===== src/rtl/gray_count_sched.sv =====
// rtl/gray_count_sched.sv - burst sequencer for an external Gray-code counter
//
// Purpose:
//   Accepts burst commands on a valid/ready handshake. It can clear the
//   external counter first. It then holds the count enable for exactly the
//   commanded number of cycles and pulses done at the end. An optional
//   checker watches the counter output for illegal Gray transitions.
//
// Configuration macro:
//   GRAY_SEQ_CHECK_EN - when defined, the on-line Gray sequence checker is
//                       built. When undefined, err is tied low and gray_in is
//                       unused. FSM timing is the same in both builds.
//
// Ports:
//   clk        clock; all state updates on the rising edge
//   rstn       asynchronous active-low reset
//   cmd_valid  command offered
//   cmd_ready  command can be accepted (high only in IDLE)
//   cmd_len    number of count steps to issue (0 is legal)
//   cmd_clr    clear the counter before stepping
//   abort      terminate the current burst (honoured in CLEAR/RUN)
//   cnt_clr    synchronous clear request to the counter
//   cnt_en     count enable to the counter
//   gray_in    counter output, monitored by the checker
//   busy       burst in progress (CLEAR, RUN, DRAIN)
//   done       one-cycle completion pulse
//   aborted    qualifies done: the burst was ended by abort
//   step_cnt   steps issued in the current/last burst
//   err        sticky Gray sequence violation
module gray_count_sched #(
    parameter int WIDTH = 4,
    parameter int LEN_W = 8
) (
    input  logic             clk,
    input  logic             rstn,
    input  logic             cmd_valid,
    output logic             cmd_ready,
    input  logic [LEN_W-1:0] cmd_len,
    input  logic             cmd_clr,
    input  logic             abort,
    output logic             cnt_clr,
    output logic             cnt_en,
    input  logic [WIDTH-1:0] gray_in,
    output logic             busy,
    output logic             done,
    output logic             aborted,
    output logic [LEN_W-1:0] step_cnt,
    output logic             err
);

    typedef enum logic [2:0] {
        S_IDLE  = 3'd0,
        S_CLEAR = 3'd1,
        S_RUN   = 3'd2,
        S_DRAIN = 3'd3,
        S_DONE  = 3'd4
    } state_e;

    localparam logic [LEN_W-1:0] LEN_ONE  = {{(LEN_W-1){1'b0}}, 1'b1};
    localparam logic [LEN_W-1:0] LEN_ZERO = '0;

    state_e           state_q, state_d;
    logic [LEN_W-1:0] rem_q, rem_d;
    logic [LEN_W-1:0] step_q, step_d;
    logic             aborted_q, aborted_d;
    logic             cmd_ready_q;
    logic             cnt_clr_q;
    logic             cnt_en_q;
    logic             busy_q;
    logic             done_q;

    // Next-state and datapath update
    always_comb begin
        state_d   = state_q;
        rem_d     = rem_q;
        step_d    = step_q;
        aborted_d = aborted_q;
        case (state_q)
            S_IDLE: begin
                if (cmd_valid && cmd_ready_q) begin
                    rem_d     = cmd_len;
                    step_d    = LEN_ZERO;
                    aborted_d = 1'b0;
                    if (cmd_clr) begin
                        state_d = S_CLEAR;
                    end else if (cmd_len != LEN_ZERO) begin
                        state_d = S_RUN;
                    end else begin
                        state_d = S_DONE;
                    end
                end
            end
            S_CLEAR: begin
                if (abort) begin
                    state_d   = S_DRAIN;
                    aborted_d = 1'b1;
                end else if (rem_q != LEN_ZERO) begin
                    state_d = S_RUN;
                end else begin
                    state_d = S_DRAIN;
                end
            end
            S_RUN: begin
                // The enable is already high this cycle, so this step counts
                // as issued even if abort is sampled at the same edge.
                step_d = step_q + LEN_ONE;
                rem_d  = rem_q - LEN_ONE;
                if (rem_q == LEN_ONE) begin
                    // The final step wins over a coincident abort.
                    state_d = S_DRAIN;
                end else if (abort) begin
                    state_d   = S_DRAIN;
                    aborted_d = 1'b1;
                end
            end
            S_DRAIN: begin
                state_d = S_DONE;
            end
            S_DONE: begin
                state_d = S_IDLE;
            end
            default: begin
                state_d = S_IDLE;
            end
        endcase
    end

    // State and registered outputs. The outputs decode the next state, so
    // each output is high during exactly the cycles spent in its state.
    always_ff @(posedge clk or negedge rstn) begin
        if (!rstn) begin
            state_q     <= S_IDLE;
            rem_q       <= LEN_ZERO;
            step_q      <= LEN_ZERO;
            aborted_q   <= 1'b0;
            cmd_ready_q <= 1'b1;
            cnt_clr_q   <= 1'b0;
            cnt_en_q    <= 1'b0;
            busy_q      <= 1'b0;
            done_q      <= 1'b0;
        end else begin
            state_q     <= state_d;
            rem_q       <= rem_d;
            step_q      <= step_d;
            aborted_q   <= aborted_d;
            cmd_ready_q <= (state_d == S_IDLE);
            cnt_clr_q   <= (state_d == S_CLEAR);
            cnt_en_q    <= (state_d == S_RUN);
            busy_q      <= (state_d == S_CLEAR) || (state_d == S_RUN) ||
                           (state_d == S_DRAIN);
            done_q      <= (state_d == S_DONE);
        end
    end

    assign cmd_ready = cmd_ready_q;
    assign cnt_clr   = cnt_clr_q;
    assign cnt_en    = cnt_en_q;
    assign busy      = busy_q;
    assign done      = done_q;
    assign aborted   = aborted_q;
    assign step_cnt  = step_q;

`ifdef GRAY_SEQ_CHECK_EN
    // The counter updates on the edge where it sees cnt_en/cnt_clr. Its new
    // value is therefore judged against the command delayed by one cycle.
    logic [WIDTH-1:0] gray_prev_q;
    logic             en_d_q;
    logic             clr_d_q;
    logic             seen_q;
    logic             err_q;
    logic             bad;

    always_comb begin
        bad = 1'b0;
        if (seen_q) begin
            if (clr_d_q) begin
                bad = (gray_in != '0);
            end else if (en_d_q) begin
                bad = ($countones(gray_in ^ gray_prev_q) != 1);
            end else begin
                bad = (gray_in != gray_prev_q);
            end
        end
    end

    always_ff @(posedge clk or negedge rstn) begin
        if (!rstn) begin
            gray_prev_q <= '0;
            en_d_q      <= 1'b0;
            clr_d_q     <= 1'b0;
            seen_q      <= 1'b0;
            err_q       <= 1'b0;
        end else begin
            gray_prev_q <= gray_in;
            en_d_q      <= cnt_en_q;
            clr_d_q     <= cnt_clr_q;
            seen_q      <= 1'b1;
            err_q       <= err_q | bad;
        end
    end

    assign err = err_q;
`else
    logic unused_gray_in;
    assign unused_gray_in = ^gray_in;
    assign err            = 1'b0;
`endif

endmodule


===== config.mk =====
export PLATFORM = asap7
export DESIGN_NAME = gray_count_sched
export DESIGN_NICKNAME = d
export VERILOG_FILES = /design/src/rtl/gray_count_sched.sv
export SDC_FILE = /design/constraint.sdc
export NUM_CORES = 1
export LEC_CHECK = 0
export BUFFER_PORTS_ARGS = -buffer_cell BUFx4_ASAP7_75t_R
export CAP_MARGIN = 10
export CORE_ASPECT_RATIO = 0.6
export CORE_UTILIZATION = 50
export CORNER = TC
export DETAILED_ROUTE_END_ITERATION = 8
export GPL_TIMING_DRIVEN = 0
export PLACE_DENSITY_LB_ADDON = 0.05
export SLEW_MARGIN = 5
export SYNTH_ARGS = -nofsm -noshare
export SYNTH_HDL_FRONTEND = slang
export SYNTH_SLANG_ARGS = --single-unit

===== constraint.sdc =====
# times in ps, capacitances in fF
create_clock -name clk -period 350 [get_ports clk]
set_clock_uncertainty 15 [all_clocks]
set_input_delay 105 -clock clk [delete_from_list [all_inputs] [get_ports clk]]
set_output_delay 105 -clock clk [all_outputs]
set_load 0.5 [all_outputs]

===== asap7_excerpts/config.mk =====
# Some lines of asap7/config.mk
# The design's config.mk overrides what is set with ?=.
export DONT_USE_CELLS          = *x1p*_ASAP7* *xp*_ASAP7*
export DONT_USE_CELLS          += SDF* ICG*
export IO_PLACER_H             ?= M4
export IO_PLACER_V             ?= M5
export MIN_ROUTING_LAYER       ?= M2
export MIN_CLK_ROUTING_LAYER   ?= M4
export MAX_ROUTING_LAYER       ?= M7

===== asap7_excerpts/tech.lef =====
# Some lines of asap7/lef/asap7_tech_1x_201209.lef
LAYER M2
  TYPE ROUTING ;
  DIRECTION HORIZONTAL ;
  WIDTH 0.018 ;
  PITCH 0.045 0.036 ;
END M2
LAYER M3
  TYPE ROUTING ;
  DIRECTION VERTICAL ;
  PITCH 0.036 ;
  WIDTH 0.018 ;
END M3
LAYER M4
  TYPE ROUTING ;
  DIRECTION HORIZONTAL ;
  PITCH 0.048 ;
  WIDTH 0.024 ;
END M4
LAYER M5
  TYPE ROUTING ;
  DIRECTION VERTICAL ;
  PITCH 0.048 ;
  WIDTH 0.024 ;
END M5
LAYER M6
  TYPE ROUTING ;
  DIRECTION HORIZONTAL ;
  PITCH 0.064 ;
  WIDTH 0.032 ;
END M6
LAYER M7
  TYPE ROUTING ;
  DIRECTION VERTICAL ;
  PITCH 0.064 ;
  WIDTH 0.032 ;
  TYPE ROUTING ;
  DIRECTION VERTICAL ;
END M7
# Some lines of asap7/lef/asap7sc7p5t_28_R_1x_220121a.lef
SITE asap7sc7p5t
  CLASS CORE ;
  SIZE 0.054 BY 0.270 ;
END asap7sc7p5t

===== asap7_excerpts/setRC.tcl =====
# Some lines of asap7/setRC.tcl
# kohm/um and fF/um, for estimates until the routed wires are extracted.
set_layer_rc -layer M2 -resistance 4.62311E-02 -capacitance 1.84542E-01
set_layer_rc -layer M3 -resistance 3.63251E-02 -capacitance 1.53955E-01
set_layer_rc -layer M4 -resistance 2.03083E-02 -capacitance 1.89434E-01
set_layer_rc -layer M5 -resistance 1.93005E-02 -capacitance 1.71593E-01
set_layer_rc -layer M6 -resistance 1.18619E-02 -capacitance 1.76146E-01
set_layer_rc -layer M7 -resistance 1.25311E-02 -capacitance 1.47030E-01
set_wire_rc -signal -resistance 3.23151E-02 -capacitance 1.73323E-01
set_wire_rc -clock -resistance 5.13971E-02 -capacitance 1.44549E-01

===== asap7_excerpts/cells.lib =====
/* Parts of the Liberty data used for synthesis and timing (excerpt, values as in the source). It
   holds, for a selection of cell families, the type with the most total area after synthesis (run
   1). Some cells of the worst setup path after layout (run 1) are included. Some of that path's
   arcs have their delay table, with only the index points near the path's slews and loads. The
   other tables are samples, cut to their first index points. Units and nominal conditions, the same
   in each file, are given once. Everything else is left out. */
/* asap7/lib/NLDM/asap7sc7p5t_AO_RVT_TT_nldm_211120.lib.gz */
library (asap7sc7p5t_AO_RVT_TT_nldm_211120) {
  delay_model : table_lookup;
  capacitive_load_unit (1,ff);
  leakage_power_unit : "1pW";
  time_unit : "1ps";
  voltage_unit : "1V";
  nom_temperature : 25;
  nom_voltage : 0.7;
  operating_conditions (PVT_0P7V_25C) {
    process : 1;
    temperature : 25;
    voltage : 0.7;
  }
  cell (AOI21x1_ASAP7_75t_R) {
    area : 0.11664;
    leakage_power () {
      value : 126.959;
    }
    pin (Y) {
      direction : output;
      function : "(!A1 * !B) + (!A2 * !B)";
    }
    pin (A1) {
      direction : input;
      capacitance : 1.11252;
    }
    pin (A2) {
      direction : input;
      capacitance : 0.963289;
    }
    pin (B) {
      direction : input;
      capacitance : 1.13437;
    }
  }
}
/* asap7/lib/NLDM/asap7sc7p5t_INVBUF_RVT_TT_nldm_220122.lib.gz */
library (asap7sc7p5t_INVBUF_RVT_TT_nldm_211120) {
  lu_table_template (delay_template_7x7_x1) {
    variable_1 : input_net_transition;
    variable_2 : total_output_net_capacitance;
  }
  cell (BUFx4_ASAP7_75t_R) {
    area : 0.10206;
    pin (Y) {
      direction : output;
      function : "A";
      timing () {
        related_pin : "A";
        timing_sense : positive_unate;
        timing_type : combinational;
        cell_rise (delay_template_7x7_x1) {
          index_1 ("10, 20, 40, 80");
          index_2 ("2.88, 5.76");
          values ( \
            "25.4088, 29.4016", \
            "28.9771, 32.7854", \
            "35.6106, 39.4194", \
            "45.6689, 49.6695" \
          );
        }
      }
    }
    pin (A) {
      direction : input;
      capacitance : 0.538751;
    }
  }
  cell (INVx1_ASAP7_75t_R) {
    area : 0.04374;
    leakage_power () {
      value : 51.1588;
    }
    pin (Y) {
      direction : output;
      function : "!A";
      timing () {
        related_pin : "A";
        timing_sense : negative_unate;
        timing_type : combinational;
        cell_rise (delay_template_7x7_x1) {
          index_1 ("40, 80, 160");
          index_2 ("1.44, 2.88, 5.76");
          values ( \
            "20.6986, 28.2361, 39.9619", \
            "28.1233, 38.7407, 54.3196", \
            "38.3047, 53.061, 74.7708" \
          );
        }
      }
    }
    pin (A) {
      direction : input;
      capacitance : 0.619928;
    }
  }
}
/* asap7/lib/NLDM/asap7sc7p5t_OA_RVT_TT_nldm_211120.lib.gz */
library (asap7sc7p5t_OA_RVT_TT_nldm_211120) {
  power_lut_template (power_template_7x7_x1) {
    variable_1 : input_transition_time;
    variable_2 : total_output_net_capacitance;
  }
  cell (OA211x2_ASAP7_75t_R) {
    area : 0.11664;
    leakage_power () {
      value : 158.446;
    }
    pin (Y) {
      direction : output;
      function : "(A1 * B * C) + (A2 * B * C)";
      internal_power () {
        related_pin : "C";
        when : "(!A1 * A2 * B)";
        rise_power (power_template_7x7_x1) {
          index_1 ("5, 10");
          index_2 ("1.44, 2.88, 5.76");
          values ( \
            "0.182451, 0.188444, 0.196101", \
            "0.18054, 0.186668, 0.194851" \
          );
        }
      }
    }
    pin (A1) {
      direction : input;
      capacitance : 0.488092;
    }
    pin (A2) {
      direction : input;
      capacitance : 0.516908;
    }
    pin (B) {
      direction : input;
      capacitance : 0.393812;
    }
    pin (C) {
      direction : input;
      capacitance : 0.404454;
    }
  }
}
/* asap7/lib/NLDM/asap7sc7p5t_SEQ_RVT_TT_nldm_220123.lib */
library (asap7sc7p5t_SEQ_RVT_TT_nldm_220123) {
  lu_table_template (delay_template_7x7) {
    variable_1 : input_net_transition;
    variable_2 : total_output_net_capacitance;
  }
  power_lut_template (passive_power_template_7x1) {
    variable_1 : input_transition_time;
  }
  cell (DFFASRHQNx1_ASAP7_75t_R) {
    area : 0.37908;
    leakage_power () {
      value : 288.555;
    }
    pin (QN) {
      direction : output;
      function : "IQN";
      timing () {
        related_pin : "CLK";
        timing_sense : non_unate;
        timing_type : rising_edge;
        cell_fall (delay_template_7x7) {
          index_1 ("20, 40, 80");
          index_2 ("2.88, 5.76, 11.52");
          values ( \
            "72.3062, 85.7377, 107.359", \
            "77.9739, 91.4094, 113.046", \
            "86.1947, 99.6339, 121.274" \
          );
        }
      }
    }
    pin (CLK) {
      direction : input;
      capacitance : 0.462899;
      internal_power () {
        when : "(!D * !RESETN * !SETN * !QN)";
        rise_power (passive_power_template_7x1) {
          index_1 ("5, 10");
          values ( \
            "0.267014, 0.264108" \
          );
        }
      }
    }
    pin (D) {
      direction : input;
      capacitance : 0.561679;
    }
    pin (RESETN) {
      direction : input;
      capacitance : 0.73979;
    }
    pin (SETN) {
      direction : input;
      capacitance : 1.07945;
    }
    ff (IQN,IQNN) {
      clear : "!SETN";
      clocked_on : "CLK";
      next_state : "!D";
      preset : "!RESETN";
    }
  }
}
/* asap7/lib/NLDM/asap7sc7p5t_SIMPLE_RVT_TT_nldm_211120.lib.gz */
library (asap7sc7p5t_SIMPLE_RVT_TT_nldm_211120) {
  cell (AND2x2_ASAP7_75t_R) {
    area : 0.08748;
    leakage_power () {
      value : 149.786;
    }
    pin (Y) {
      direction : output;
      function : "(A * B)";
    }
    pin (A) {
      direction : input;
      capacitance : 0.483326;
    }
    pin (B) {
      direction : input;
      capacitance : 0.526322;
    }
  }
}

Cells and area after synthesis (run 1), for the excerpt's cell types

Cells by type:

| cell type                     | number | area (um2) |
|---|---|---|
| DFFASRHQNx1                   | 24     | 9.098 |
| OA211x2                       | 12     | 1.400 |
| AOI21x1                       | 9      | 1.050 |
| INVx1                         | 23     | 1.006 |
| AND2x2                        | 9      | 0.787 |
| types not in the excerpt (27) | 73     | 7.990 |
| total                         | 150    | 21.331 |

Worst setup path after layout (run 1), arc by arc

Loads are pin plus wire capacitance. Wire resistance can move a delay away from a plain table lookup.

Kind: register to output
Launch clock arrival: 51.4 ps

Arc by arc:

| cell type   | arc       | edges        | wire delay to the input (ps) | slew at the input (ps) | fanout | output load (fF) | cell delay (ps) | output arrival (ps) |
|---|---|---|---|---|---|---|---|---|
| DFFASRHQNx1 | CLK -> QN | rise -> fall | 0.0                          | 45.3                   | 5      | 3.88             | 83.6            | 134.9 |
| INVx1       | A -> Y    | fall -> rise | 0.2                          | 46.2                   | 4      | 3.26             | 31.4            | 166.6 |
| BUFx4       | A -> Y    | rise -> rise | 0.1                          | 38.9                   | 1      | 0.67             | 32.3            | 199.0 |

Data arrival time: 199.1 ps
Data required time: 230.0 ps
Slack: 30.9 ps

==> results of run 1 <==
## how the worst max path moves through the flow
stage | start | end | slack [ps] | depth (start not counted)
3_5_place_dp | cmd_len[7] | busy | 27 | 6
5_1_grt | done | done | 21 | 2
4_1_cts | done | done | 30 | 2
2_1_floorplan | cmd_len[7] | busy | 62 | 5
6_report | done | done | 31 | 2
3_3_place_gp | cmd_len[7] | busy | 27 | 6
## layer usage
metal,up-vias,wire length [um],track usage
M4,19,46,0.0332
M6,0,0,0
M2,911,171,0.179
M3,111,195,0.133
M5,0,19,0.0225
M7,-,0,0
M1,619,-,-
## registers in the layout, summed over array words and instances, names as in the netlist
name	cells
cnt_clr	1
aborted	1
done	1
busy	1
rem_q	8
cnt_en	1
state_q	2
step_cnt	8
cmd_ready	1
## area by class of cell
cell class / count / area [um^2]
plain buffers: 8 / 0.802
clock buffers: 3 / 0.219
clock inverters: 1 / 0.0729
fillers: 231 / 14.3
inverters: 24 / 1.06
multi-input cells: 92 / 10.3
flip-flops and latches: 24 / 9.10
well taps: 36 / 1.05
tie cells: 25 / 1.09
repair buffers: 26 / 2.65
## through the flow
| step | worst slack (ps) | utilization |
|---|---|---|
| after global placement | 26.6 | 0.640 |
| after floorplan | 62.0 | - |
| after CTS | 30.0 | 0.647 |
| final | 30.9 | 0.647 |
| after global routing | 21.2 | 0.647 |
| after detailed placement | 27.1 | 0.640 |
## cell usage in the layout, fill, tap and decap left out, types with 7 or more instances in the layout
cell / count
TIEHIx1: 24
BUFx2: 8
BUFx4: 26
INVx1: 23
AOI21x1: 9
DFFASRHQNx1: 24
OA211x2: 12
AND2x2: 9
AND3x1: 8
OAI22x1: 7
## critical path: stages, from the launching register on
cell,delay (ps)
DFFASRHQNx1,84
INVx1,31
BUFx4,32
## cell families after synthesis
| logic type | synth area share |
|---|---|
| compound gates | 0.247 |
| xor+xnor | 0.00752 |
| buf+inv | 0.0875 |
| flops | 0.427 |
| other cells | 0.00410 |
| simple gates | 0.227 |
## power by group through the flow
stage | clock, mW | combinational (mW) | sequential, mW
2_1_floorplan | 0 | 0.257 | 0.157
4_1_cts | 0.0374 | 0.316 | 0.159
3_3_place_gp | 0 | 0.313 | 0.161
6_report | 0.0363 | 0.318 | 0.159
3_5_place_dp | 0 | 0.315 | 0.162
5_1_grt | 0.0392 | 0.332 | 0.162
==> impl_metrics.tcl, run 1 <==
set metrics [dict create \
    synthMostInstantiatedCell "DFFASRHQNx1" \
    status "finished, final reports clean" \
    hold_buffers 0 \
    dr.first_iter.drc_count 60 \
    final.period_utilization 0.912 \
    hold_violations 0 \
    fmax_mhz 3130 \
    synth_cell_types 32 \
    synth_area_leaders "DFFASRHQNx1 (43%), OA211x2 (6.6%), AOI21x1 (4.9%), OAI22x1 (4.8%), INVx1 (4.7%)" \
    min-delay-start "step_cnt[5]" \
    cts-root-buf "BUFx2" \
    die-area_um2 73.6 \
    critPathRequiredTime_ps 230 \
    die_x_um 10.4 \
    p_per_area_mw_per_mm2 19500 \
    combPwrFrac 0.620 \
    path_max_fanout 5 \
    crit_arrival_ps 199 \
    finalCriticalPeriod_ps 319 \
    overflow 0 \
    yosysTopAreaCellShare 0.427 \
    yosys_most_used_dff "DFFASRHQNx1" \
    num_rows 18 \
    cts_setup_buffers 0 \
    cts_htree_levels 1 \
    slew_headroom 0.715 \
    p_seq_frac 0.310 \
    worstSetupStartpointType "register" \
    grt_usage 0.0745 \
    vias 1660 \
    wl_per_cell_um 1.81 \
    crit-reg2reg-capture "step_cnt[1]" \
    synth.avg_cell_area_um2 0.142 \
    max-clock-path-buffers 2 \
    core_um2 40.7 \
    grt_pass1_wl_um 710 \
    clkPwrFrac 0.071 \
    fin_tns_setup_ps 0 \
    ios 32 \
    r2r_slack_ps 75 \
    cts_buffers 3 \
    placed_area_um2 26.0 \
    seq_area_frac_synth 0.427 \
    detail_route.wirelength_um 432 \
    slew_violations 0 \
    detail-route-antenna-nets 0 \
    ff2ff_path_depth 6 \
    nets 221 \
    synth_seq_cells 24 \
    cts_tree "done" \
    drive_gt1_frac 0.340 \
    die_y_um 7.06 \
    fin_cells 239 \
    swShare 0.421 \
    grt_pass1_vias 1529 \
    cts_sinks 24 \
    port_buffers 26 \
    grt_max_degree 25 \
    dpl.hpwl_um 329 \
    power_leakage_nw 18.7 \
    ir_drop_mv 5.33 \
    start_util 0.524 \
    holdWs_ps 38.8 \
    synth_area_um2 21.3 \
    whs_path_depth 1 \
    synth_commonest_cells "DFFASRHQNx1 (24), INVx1 (23), OA211x2 (12), AND2x2 (9), AOI21x1 (9)" \
    max_cap_violations 0 \
    area_growth_pct 23.4 \
    grt_setup_unrepaired "no" \
    tightest_slew_ps 91.1 \
    synth-async-reset-ratio 1.00 \
    drcViolationCount 0 \
    synth.largest_area_cell "DFFASRHQNx1" \
    gp_congestion 0.587 \
    vias_per_cell 6.95 \
    hold_path_class "register to register" \
    holdPathEnd "step_cnt[5]" \
    switchingPower_mw 0.216 \
    ys_warn_count 1 \
    clock_latency_ps 51 \
    fin_area_um2 26.3 \
    cts_resized 0 \
    p_total_mw 0.513 \
    antenna_cells 0 \
    path_clk_slew_ps 45 \
    setup_viol 0 \
    timing.rr.start "state_q[1]" \
    cp-end-kind "output pin" \
    netlist_instances 150 \
    power.internal_mw 0.297 \
    post-place-cells 235 \
    first_pass_iters 3 \
    critPathKind "register to output pin" \
]
(Power assumes the default switching activity.)
==> run 2, diff against run 1 <==
--- a/config.mk
+++ b/config.mk
@@ -7,8 +7,10 @@
 export LEC_CHECK = 0
 export BUFFER_PORTS_ARGS = -buffer_cell BUFx4_ASAP7_75t_R
 export CAP_MARGIN = 10
+export CELL_PAD_IN_SITES_DETAIL_PLACEMENT = 0
+export CELL_PAD_IN_SITES_GLOBAL_PLACEMENT = 1
 export CORE_ASPECT_RATIO = 0.6
-export CORE_UTILIZATION = 50
+export CORE_UTILIZATION = 44
 export CORNER = TC
 export DETAILED_ROUTE_END_ITERATION = 8
 export GPL_TIMING_DRIVEN = 0
==> impl_metrics.tcl, run 2 (synthesized netlist as in run 1, its figures left out) <==
set metrics [dict create \
    status "finished, final reports clean" \
    setup_viol 0 \
    slew_violations 0 \
    path_max_fanout 5 \
    drcViolationCount 0 \
    die_x_um 11.0 \
    slowest_delay_ps 85 \
    grt_max_degree 25 \
    cts_sinks 24 \
    crit_chain "INVx1, BUFx4" \
    cp_num_buf_inv 2 \
    dr.first_iter.drc_count 45 \
    tightest_slew_ps 90.6 \
    first_pass_iters 2 \
    cts_buffers 3 \
    critPathKind "register to output pin" \
    grt_setup_unrepaired "no" \
    cp_top_family "flip-flops" \
    hold_buffers 0 \
    port_buffers 26 \
    wl_per_cell_um 1.83 \
    cts_tree "done" \
    mostFrequentLayoutCell "BUFx4" \
    grt_pass1_vias 1482 \
    ios 32 \
    die_y_um 7.39 \
    hold_violations 0 \
    grt_pass1_wl_um 711 \
    area_growth_pct 23.7 \
    dpl.hpwl_um 340 \
    final.period_utilization 0.917 \
    crit_arrival_ps 201 \
    overflow 0 \
    final_cell_mix "BUFx4 (26), DFFASRHQNx1 (24), TIEHIx1 (24)" \
    cts_htree_levels 1 \
    detail_route.wirelength_um 441 \
    clock_latency_ps 52 \
    cp-end-kind "output pin" \
    hold_path_class "register to register" \
    cts_resized 0 \
    die-area_um2 81.2 \
    p_per_area_mw_per_mm2 19400 \
    fin_tns_setup_ps 0 \
    slew_headroom 0.717 \
    ir_drop_mv 5.86 \
    detail-route-antenna-nets 0 \
    num_rows 19 \
    core_um2 45.7 \
    slowest_stage "DFFASRHQNx1" \
    drive_gt1_frac 0.340 \
    finalCriticalPeriod_ps 321 \
    cts-root-buf "BUFx2" \
    vias 1618 \
    dp_slack_ps 25.3 \
    fmax_mhz 3120 \
    antenna_cells 0 \
    cts_setup_buffers 0 \
    gp_congestion 0.547 \
    power_leakage_nw 18.7 \
    nets 221 \
    setup_ws_ps 29.1 \
    max_cap_violations 0 \
    max-clock-path-buffers 2 \
    start_util 0.467 \
    path_clk_slew_ps 47 \
    critPathRequiredTime_ps 230 \
    worstSetupStartpointType "register" \
    vias_per_cell 6.71 \
    grt_usage 0.0695 \
]
run 2: layer usage:
metal	wire [um]	global-route usage	vias up
M1	-	-	619
M2	181	0.166	884
M3	195	0.126	96
M4	44	0.0280	19
M5	18	0.0213	0
M6	0	0	0
M7	0	0	-
run 2: power by group:
group / internal, mW / leakage, nW / switching (mW)
registers: 0.125 / 4.02 / 0.0340
clock network: 0.0102 / 0.281 / 0.0272
logic: 0.162 / 14.4 / 0.155
total: 0.297 / 18.7 / 0.216
run 2: path summary, 6_finish.rpt:
| kind | from | endpoint | slack [ps] | cells past startpoint |
|---|---|---|---|---|
| max in group asynchronous | rstn | cmd_ready | 237 | 1 |
| setup / recovery | done | done | 29 | 2 |
| hold reg to reg | step_cnt[5] | step_cnt[5] | 39 | 1 |
| setup reg to reg | state_q[1] | step_cnt[1] | 79 | 6 |
| hold / removal | step_cnt[5] | step_cnt[5] | 39 | 1 |
| min in group asynchronous | rstn | rem_q[2] | 39 | 1 |
run 2: final cells by class:
type | count | area (um^2)
inverter | 24 | 1.06
tie | 25 | 1.09
clock buffer | 3 | 0.219
fill | 250 | 19.3
buffer | 8 | 0.802
sequential | 24 | 9.10
multi-input combinational | 92 | 10.3
clock inverter | 1 | 0.0729
timing repair buffer | 26 | 2.65
tap | 38 | 1.11
run 2: metrics by stage:
step | area, um^2 | hold slack [ps] | instances | utilization | power, mW
finish | 26.4 | 39.0 | 241 | 0.577 | 0.513
global route | 26.4 | 37.8 | 241 | 0.577 | 0.533
CTS | 26.4 | 38.9 | 241 | 0.577 | 0.515
detailed placement | 26.1 | 42.1 | 237 | 0.571 | 0.478
global placement | 26.1 | 41.6 | 237 | 0.571 | 0.476
floorplan | 22.3 | 39.8 | 173 | - | 0.414
